<file path="config.mk">
export PLATFORM = asap7
export DESIGN_NAME = boe_sched
export DESIGN_NICKNAME = d
export VERILOG_FILES = /design/src/rtl/boe_pkg.sv /design/src/rtl/boe_sched_rr_arb2.sv /design/src/rtl/boe_sched.sv
export SDC_FILE = /design/constraint.sdc
export NUM_CORES = 1
export LEC_CHECK = 0
export BUFFER_PORTS_ARGS = -buffer_cell BUFx4_ASAP7_75t_R
export CORE_MARGIN = 1
export CORE_UTILIZATION = 44
export CORNER = WC
export CTS_BUF_LIST = BUFx2_ASAP7_75t_R
export CTS_CLUSTER_SIZE = 12
export DETAILED_ROUTE_END_ITERATION = 8
export MAX_ROUTING_LAYER = M5
export PLACE_DENSITY = 0.79
export SLEW_MARGIN = 20
export SYNTH_ARGS = -nofsm -noshare
export SYNTH_HDL_FRONTEND = slang
export SYNTH_HIERARCHICAL = 1
export SYNTH_MINIMUM_KEEP_SIZE = 0
export SYNTH_SLANG_ARGS = --single-unit
</file>
<file path="constraint.sdc">
# times in ps, capacitances in fF
create_clock -name clk -period 530 [get_ports clk]
set_input_delay 106 -clock clk [delete_from_list [all_inputs] [get_ports clk]]
set_output_delay 106 -clock clk [all_outputs]
set_load 2 [all_outputs]
</file>
<file path="src/rtl/boe_pkg.sv">
// Shared types and constants for the BOE scheduler: FSM states, bus widths
// and default limits, plus the packet-length legality helper.
package boe_pkg;

  typedef enum logic [1:0] {
    ST_IDLE    = 2'd0,
    ST_GRANT   = 2'd1,
    ST_SEND    = 2'd2,
    ST_COLLECT = 2'd3
  } state_e;

  localparam int DATA_W      = 8;
  localparam int RES_W       = 11;
  localparam int LEN_W       = 3;
  localparam int RCNT_W      = 4;
  localparam int DEF_MAX_LEN = 6;
  localparam int DEF_TIMEOUT = 16;

  // A length is usable only when it is non-zero and fits the engine.
  function automatic logic len_legal(input logic [LEN_W-1:0] len, input int max_len);
    return (len != 3'd0) && (int'(len) <= max_len);
  endfunction

endpackage

</file>
<file path="src/rtl/boe_sched_rr_arb2.sv">
// Two-way round-robin pick: a sole requester always wins, a tie goes to ptr.
// Purely combinational; legality is reported for the winner only.
module rr_arb2 (
  input  logic [1:0] req,
  input  logic [1:0] legal,
  input  logic       ptr,
  output logic       win_valid,
  output logic       win_id,
  output logic       win_legal
);

  // winner selection
  always_comb begin
    win_valid = |req;
    if (req[0] && req[1]) begin
      win_id = ptr;
    end else if (req[1]) begin
      win_id = 1'b1;
    end else begin
      win_id = 1'b0;
    end
    win_legal = legal[win_id];
  end

endmodule

</file>
<file path="src/rtl/boe_sched.sv">
// Schedules two requesters onto one statistics engine: grant, forward the
// packet bytes, then route the engine's len+2 results back to the owner.
module boe_sched
  import boe_pkg::*;
#(
  parameter int MAX_LEN = DEF_MAX_LEN,
  parameter int TIMEOUT = DEF_TIMEOUT
) (
  input  logic              clk,
  input  logic              rst,
  input  logic              req0,
  input  logic              req1,
  input  logic [LEN_W-1:0]  len0,
  input  logic [LEN_W-1:0]  len1,
  input  logic              dv0,
  input  logic              dv1,
  input  logic [DATA_W-1:0] din0,
  input  logic [DATA_W-1:0] din1,
  output logic              gnt0,
  output logic              gnt1,
  output logic              rej0,
  output logic              rej1,
  output logic              eng_start,
  output logic [LEN_W-1:0]  eng_num,
  output logic              eng_dv,
  output logic [DATA_W-1:0] eng_data,
  input  logic              eng_rvalid,
  input  logic [RES_W-1:0]  eng_result,
  output logic              rsp_valid,
  output logic              rsp_id,
  output logic              rsp_last,
  output logic [RES_W-1:0]  rsp_data,
  output logic              busy,
  output logic              tout
);

  localparam int WD_W = $clog2(TIMEOUT + 1);
  localparam logic [WD_W-1:0] WD_LAST = WD_W'(TIMEOUT - 1);

  state_e              state_q, state_d;
  logic                ptr_q, ptr_d, owner_q, owner_d;
  logic [LEN_W-1:0]    len_q, len_d, beat_q, beat_d;
  logic [RCNT_W-1:0]   rcnt_q, rcnt_d;
  logic [WD_W-1:0]     wd_q, wd_d;
  logic [1:0]          gnt_q, gnt_d, rej_q, rej_d;
  logic                eng_start_q, eng_start_d, eng_dv_q, eng_dv_d;
  logic [DATA_W-1:0]   eng_data_q, eng_data_d;
  logic                rsp_valid_q, rsp_valid_d, rsp_id_q, rsp_id_d, rsp_last_q, rsp_last_d;
  logic [RES_W-1:0]    rsp_data_q, rsp_data_d;
  logic                busy_q, busy_d, tout_q, tout_d;

  logic                win_valid_s, win_id_s, win_legal_s, expire_s, sel_dv_s;
  logic [1:0]          legal_s;
  logic [LEN_W-1:0]    win_len_s;
  logic [DATA_W-1:0]   sel_din_s;

  assign legal_s   = {len_legal(len1, MAX_LEN), len_legal(len0, MAX_LEN)};
  assign win_len_s = win_id_s ? len1 : len0;
  assign sel_dv_s  = owner_q ? dv1 : dv0;
  assign sel_din_s = owner_q ? din1 : din0;

  rr_arb2 u_arb (
    .req       ({req1, req0}),
    .legal     (legal_s),
    .ptr       (ptr_q),
    .win_valid (win_valid_s),
    .win_id    (win_id_s),
    .win_legal (win_legal_s)
  );

  // next-state, counters and next output values
  always_comb begin
    state_d = state_q;  ptr_d = ptr_q;    owner_d = owner_q;
    len_d   = len_q;    beat_d = beat_q;  rcnt_d = rcnt_q;  wd_d = wd_q;
    gnt_d = 2'b00;  rej_d = 2'b00;  eng_start_d = 1'b0;
    eng_dv_d = 1'b0;  eng_data_d = '0;
    rsp_valid_d = 1'b0;  rsp_id_d = 1'b0;  rsp_last_d = 1'b0;  rsp_data_d = '0;
    tout_d = 1'b0;  expire_s = 1'b0;
    case (state_q)
      ST_IDLE: begin
        wd_d = '0;
        if (win_valid_s && win_legal_s) begin
          owner_d          = win_id_s;
          len_d            = win_len_s;
          gnt_d[win_id_s]  = 1'b1;
          eng_start_d      = 1'b1;
          state_d          = ST_GRANT;
        end else if (win_valid_s) begin
          rej_d[win_id_s]  = 1'b1;
        end else begin
          state_d          = ST_IDLE;
        end
      end
      ST_GRANT: begin
        state_d = ST_SEND;
        beat_d  = '0;
        wd_d    = '0;
      end
      ST_SEND: begin
        eng_dv_d   = sel_dv_s;
        eng_data_d = sel_dv_s ? sel_din_s : '0;
        if (sel_dv_s && (beat_q == len_q - 3'd1)) begin
          state_d = ST_COLLECT;
          beat_d  = '0;
          rcnt_d  = '0;
          wd_d    = '0;
        end else begin
          beat_d   = beat_q + {2'd0, sel_dv_s};
          expire_s = !eng_rvalid && (wd_q == WD_LAST);
          wd_d     = eng_rvalid ? '0 : wd_q + WD_W'(1);
        end
      end
      ST_COLLECT: begin
        if (eng_rvalid) begin
          rsp_valid_d = 1'b1;
          rsp_id_d    = owner_q;
          rsp_data_d  = eng_result;
          wd_d        = '0;
          // the (len+2)-th result closes the packet
          if (rcnt_q == {1'b0, len_q} + 4'd1) begin
            rsp_last_d = 1'b1;
            state_d    = ST_IDLE;
            ptr_d      = ~ptr_q;
            rcnt_d     = '0;
            len_d      = '0;
          end else begin
            rcnt_d     = rcnt_q + 4'd1;
          end
        end else begin
          expire_s = (wd_q == WD_LAST);
          wd_d     = wd_q + WD_W'(1);
        end
      end
      default: state_d = ST_IDLE;
    endcase
    if (expire_s) begin
      tout_d  = 1'b1;
      state_d = ST_IDLE;
      ptr_d   = ~ptr_q;
      beat_d  = '0;
      rcnt_d  = '0;
      wd_d    = '0;
      len_d   = '0;
    end else begin
      tout_d  = 1'b0;
    end
    busy_d = (state_d != ST_IDLE);
  end

  // state, counters and registered outputs
  always_ff @(posedge clk or posedge rst) begin
    if (rst) begin
      state_q <= ST_IDLE;  ptr_q <= 1'b0;  owner_q <= 1'b0;
      len_q <= '0;  beat_q <= '0;  rcnt_q <= '0;  wd_q <= '0;
      gnt_q <= 2'b00;  rej_q <= 2'b00;  eng_start_q <= 1'b0;
      eng_dv_q <= 1'b0;  eng_data_q <= '0;
      rsp_valid_q <= 1'b0;  rsp_id_q <= 1'b0;  rsp_last_q <= 1'b0;  rsp_data_q <= '0;
      busy_q <= 1'b0;  tout_q <= 1'b0;
    end else begin
      state_q <= state_d;  ptr_q <= ptr_d;  owner_q <= owner_d;
      len_q <= len_d;  beat_q <= beat_d;  rcnt_q <= rcnt_d;  wd_q <= wd_d;
      gnt_q <= gnt_d;  rej_q <= rej_d;  eng_start_q <= eng_start_d;
      eng_dv_q <= eng_dv_d;  eng_data_q <= eng_data_d;
      rsp_valid_q <= rsp_valid_d;  rsp_id_q <= rsp_id_d;
      rsp_last_q <= rsp_last_d;  rsp_data_q <= rsp_data_d;
      busy_q <= busy_d;  tout_q <= tout_d;
    end
  end

  assign gnt0      = gnt_q[0];
  assign gnt1      = gnt_q[1];
  assign rej0      = rej_q[0];
  assign rej1      = rej_q[1];
  assign eng_start = eng_start_q;
  assign eng_num   = len_q;
  assign eng_dv    = eng_dv_q;
  assign eng_data  = eng_data_q;
  assign rsp_valid = rsp_valid_q;
  assign rsp_id    = rsp_id_q;
  assign rsp_last  = rsp_last_q;
  assign rsp_data  = rsp_data_q;
  assign busy      = busy_q;
  assign tout      = tout_q;

endmodule

</file>
* Word-level counts from Yosys, hierarchy flattened
Index checks and enable logic that the tools add are counted.
** Word-level totals
- Register bits after elaboration :: 49
- Logic and storage cells :: 122
- Output and inout bits :: 33
- Bits of input ports :: 40
** Cells by class
- Mux-type cells :: 60
- Reductions and logical operators :: 24
- $lt $le $gt $ge :: 4
- Bitwise operators :: 1
- Equality and inequality tests :: 10
- Add/sub/neg operators :: 5
** Operators with widths (number)
- 2-to-1 mux 8 bit :: 3
- 2-to-1 mux 1 bit :: 23
- 2-to-1 mux 11 bit :: 2
- 2-to-1 mux 2 bit :: 11
- 2-to-1 mux 3 bit :: 7
- 2-to-1 mux 4 bit :: 4
- 2-to-1 mux 5 bit :: 3
- case mux 5 bit (3 select lines) :: 1
- nonzero test 3 bit :: 5
- != test 3 bit, second input constant :: 4
- case mux 3 bit (2 select lines) :: 2
- case mux 2 bit (4 select lines) :: 1
- case mux 4 bit (2 select lines) :: 1
- nonzero test 2 bit :: 4
- logical AND 1 bit :: 7
- less-or-equal comparator 3 bit, second input constant :: 2
- AND reduction 3 bit :: 2
- adder 5 x 1 -> 5 bit, second input constant :: 1
- equality test 5 x 4 -> 1 bit, second input constant :: 1
- adder 3 x 1 -> 4 bit, second input constant :: 1
- adder 4 x 1 -> 4 bit, second input constant :: 1
- equality test 2 bit, second input constant :: 2
- equality test 4 bit :: 1
- AND reduction 4 bit :: 1
- 13 further kinds :: 14

* Depth between registers and ports, before layout
- Word-level depth :: 9
- Depth in mapped cells :: 9
- Gate-level depth less buffers :: 8

* Hierarchy
The synthesis kept the hierarchy.
** By module, submodules not included
- boe_sched :: area each 37.194 um^2, cells each 261, times used 1
- rr_arb2 :: area each 0.554 um^2, cells each 6, times used 1

* Worst setup path before layout
No wires, ideal clock.
- Path type :: reg2reg
- From :: register owner_q
- To :: register beat_q[2]
- Path buffers :: 3
- Clock period less this slack :: 444.4 ps
- Setup slack :: 85.6 ps
- Setup time :: 39.1 ps
- Cell stages (with the launch flop) :: 10
- Required time :: 490.9 ps
- Arrival :: 405.3 ps
- Cell sequence :: DFFASRHQNx1 > BUFx6f > AND2x4 > AO21x2 > AND4x1 > BUFx6f > OR2x2 > BUFx6f > OR4x1 > OAI21x1
** Between the ends
- Word-level cells in the longest chain between the ends :: 5
- Elaborated cells between the ends (all ways) :: 9
** Ends and longest elaborated chain
- from (decl) :: RTL line boe_sched.sv:41 : logic ptr_q, ptr_d, owner_q, owner_d;
- from (signal assigned) :: RTL line boe_sched.sv:160 : state_q <= state_d; ptr_q <= ptr_d; owner_q <= owner_d;
- 2-to-1 mux 1 bit (*) :: RTL line boe_sched.sv:59 : assign sel_dv_s = owner_q ? dv1 : dv0;
- adder 3 x 1 -> 3 bit / logical AND 1 bit (equally long branches) :: RTL line boe_sched.sv:108, boe_sched.sv:102
- 2-to-1 mux 3 bit / 2-to-1 mux 1 bit (equally long branches) :: RTL line boe_sched.sv:102 : if (sel_dv_s && (beat_q == len_q - 3'd1)) begin
- case mux 3 bit (2 select lines) / case mux 1 bit (2 select lines) (equally long branches) :: RTL line boe_sched.sv:79 : case (state_q)
- 2-to-1 mux 3 bit / nonzero test 3 bit (equally long branches)
- to (signal assigned) :: RTL line boe_sched.sv:161 : len_q <= len_d; beat_q <= beat_d; rcnt_q <= rcnt_d; wd_q <= wd_d;
- to (decl) :: RTL line boe_sched.sv:42 : logic [LEN_W-1:0] len_q, len_d, beat_q, beat_d;
Mark *: on every way between the ends. The rest lies on a longest branch, timed or not.
A chain may end at the register's enable or synchronous reset.

* Final worst setup path
- From :: register len_q[0] (netlist: eng_num[0])
- To :: register ptr_q
** Between the ends
- Word-level cells in the longest chain between the ends :: 7
- Elaborated cells between the ends (all ways) :: 12
** Ends and longest elaborated chain (RTL line)
- from (decl) :: boe_sched.sv:42
- from (signal assigned) :: boe_sched.sv:161
- subtractor 3 x 1 -> 3 bit :: boe_sched.sv:102
- equality test 3 bit :: boe_sched.sv:102
- logical AND 1 bit :: boe_sched.sv:102
- 2-to-1 mux 1 bit :: boe_sched.sv:102
- case mux 1 bit (2 select lines) :: boe_sched.sv:79
- nonzero test 2 bit (no source line)
- AND reduction 3 bit (no source line)
- to (signal assigned) :: boe_sched.sv:160
- to (decl) :: boe_sched.sv:41
Several ways; a longest one is shown, not always the timed one.

==> run summary <==
Status - complete, no violations
Seq/Total Area, Yosys - 49.2%
Via/cell ratio - 5.75
Nets - 429
Hold Buf Count CTS - 0
Fin. Hold Viols - 0
Final setup vio count - 0
DRT antenna net count - 0
Number of diodes - 0
Fin crit period - 459 ps
Static Leak - 0.552 uW
H-Tree Level Count - 2
Hold_sp - eng_result[0]
Crit end category - flop
Synth area leaders - DFFASRHQNx1 (49%), INVx1 (6.4%), AND2x2 (6.0%)
Final Wtd Congestion - 0.540
Critical path launch point - eng_num[0]
Fillers - 458
Largest net degree at the start of global routing - 31
Tcrit/Tclk final - 86.7%
Final Slew Violations - 0
Worst Path Max Fanout - 7
Worst EP required - 585 ps
Worst clock skew - 9.20 ps
Drt wl/cell - 1.46 um
Num CTS Buffers - 5
Post-cts sizing count - 0
Grt total ovfl - 0
CORE AREA - 84.8 um2
Critical Setup Path Class - flop to flop
Die span in x - 11.3 um
Root buffer cell - BUFx2
Setup_tns - 0 ps
Top cells by count, synth - INVx1 (55), DFFASRHQNx1 (49), AND2x2 (26)
Min-Delay Path Depth - 2
Syn_area_per_cell - 0.141 um2
Mapped Area - 37.7 um2
Placement Cell Area - 48.4 um2
Sequential cell area - 18.6 um2
RR Endpoint - ptr_q
Finished Cell Area - 49.0 um2
CP Capture Point - ptr_q
Full die area - 127 um2
Ports - 73
CTS clock-pin slew for the worst setup and hold paths - 65 ps
Port bufs - 72
R2R Setup Slk - 71 ps
Max-cap check violation count - 0
Post-route DRC violation count - 0
Max rail drop VDD - 2.37 mV
Share of post-route cells with drive strength above 1 - 36.9%
Total placed cells including tap cells - 450
Maximum clock path buffer count - 2
Total Routing Usage GR - 8.73%
Initial DRT Pass Iterations - 2
Post-route insts no fill - 458
Die Span Y - 11.3 um
TritonCTS clock tree - done
Global-route wire length before repair - 1110 um
RSZ-0062 raised after global routing - false
Reg2Reg Launch Point - eng_num[0]
Multi-input logic area - 15.2 um2
Vias - 2,633
Final wirelength - 669 um
Top-count cell post-synth - INVx1
Post-CTS setup buffer count - 0
Post-synth top area cell - DFFASRHQNx1
Startpoint types - flop
Worst-Skew Late Latency - 84 ps
Hold WC Path Type - input pin to flop
Netlist cell types - 39
Main synth FF type - DFFASRHQNx1
Yosys Warn Count - 33
Synth Register Bits - 49
P per Cell Area - 6840 nW/um2
Ys async rst share - 100%
Row Count - 34
Clock sinks - 49
HPWL after DPL - 551 um
Layout Area Growth over Synthesis - 29.9%
Synth Instances - 267
Slew @ Worst Pin - 201 ps
Initial Util - 44.5%
Vias in the first global route - 2,487
Worst slew margin - 37.0%
WP data arrival - 514 ps
Top cell type's share of synthesized area - 49.2%
DRT iter0 DRCs - 54
R2R depth - 6
Fmax - 2180 MHz
-- worst min-delay path by stage --
stage / slack (ps) / endpoint
3_5_place_dp: 96 / beat_q[2]
4_1_cts: 43 / rsp_data[4]
6_report: 44 / rsp_data[0]
5_1_grt: 36 / rsp_data[3]
3_3_place_gp: 95 / beat_q[2]
2_1_floorplan: 88 / beat_q[2]
-- placed cells by master, fill, tap and decap left out --
cell type    synthesis  routed
INVx1               55      54
AO21x2               2       2
XOR2x1               1       1
OAI21x1              6       6
TIEHIx1              1      49
OR2x2                4       4
AND4x1               3       3
AOI21x1              3       3
OR5x1                1       1
AND2x2              26      26
INVx2                1       2
OA211x2              2       2
DFFASRHQNx1         49      49
AOI211x1             1       1
BUFx2                7      15
NAND2x1             10      10
BUFx5                0       1
AO22x1               1       1
AO21x1              19      19
AO32x1               1       1
OR4x1                2       2
XOR2x2               3       3
XNOR2x2              2       2
NOR2x1               4       4
INVx4                0       1
AND5x1               2       2
AND3x1              24      24
BUFx4                0      72
AND3x2               2       2
AOI221x1             1       1
OR3x1                5       5
AND2x4               1       1
NAND3x1              1       1
AO211x2              1       1
XNOR2x1              3       3
OAI22x1              6       6
OA21x2               8       8
OA22x2               1       1
OR2x4                1       1
-- worst max-delay path, stage by stage, from the launching register on --
cell,delay [ps]
DFFASRHQNx1,126
XOR2x1,54
XNOR2x1,38
AND4x1,84
AO21x1,56
AND2x2,40
XNOR2x1,31
-- per-layer routing --
metal / wire [um] / track usage (%) / vias to the layer above
M4: 75 / 2.32 / 36
M1: - / - / 1038
M3: 314 / 13.2 / 146
M2: 244 / 14.9 / 1413
M5: 35 / 2.45 / 0
M7: 0 / - / -
M6: 0 / - / 0
-- cell type report --
type	count	share of cell area (%)
clock buffers	7	1.04
flip-flops and latches	49	37.9
multi-input cells	147	31.0
inverters	56	5.05
tie cells	49	4.37
repair buffers	81	16.4
clock inverters	1	0.178
well taps	68	4.04
-- registers in the layout, summed over array words and instances (netlist names) --
register,count
owner_q,1
busy,1
rcnt_q,4
eng_data,8
state_q,2
rsp_data,11
tout,1
eng_start,1
eng_num,3
rsp_last,1
rsp_id,1
eng_dv,1
wd_q,5
ptr_q,1
gnt_q,2
rej_q,2
beat_q,3
rsp_valid,1
-- kinds of logic after synthesis --
kind of cell	after synthesis	synth area share (%)
compound gates	52	15.5
other cells	1	0.116
simple gates	86	20.9
xor+xnor	9	3.98
buf+inv	70	10.4
flops	49	49.2
-- power by group --
part / leakage (uW) / internal, uW / switching [uW] / total (uW)
combinational: 0.445 / 98.5 / 86.5 / 185
sequential: 0.0984 / 95.2 / 17.5 / 113
clock: 0.00801 / 11.3 / 25.8 / 37.1
-- stage by stage --
step                      hold WS, ps  setup slack, ps  power [uW]  util (%)
after floorplan                  88.3             85.6         263         -
after global placement           95.2             58.4         299      57.2
after detailed placement         96.0             55.3         301      57.2
after CTS                        42.8             69.0         337      57.9
after global routing             35.6             55.1         349      57.9
final                            44.2             70.6         335      57.9
Power figures use the tool's default switching activity.
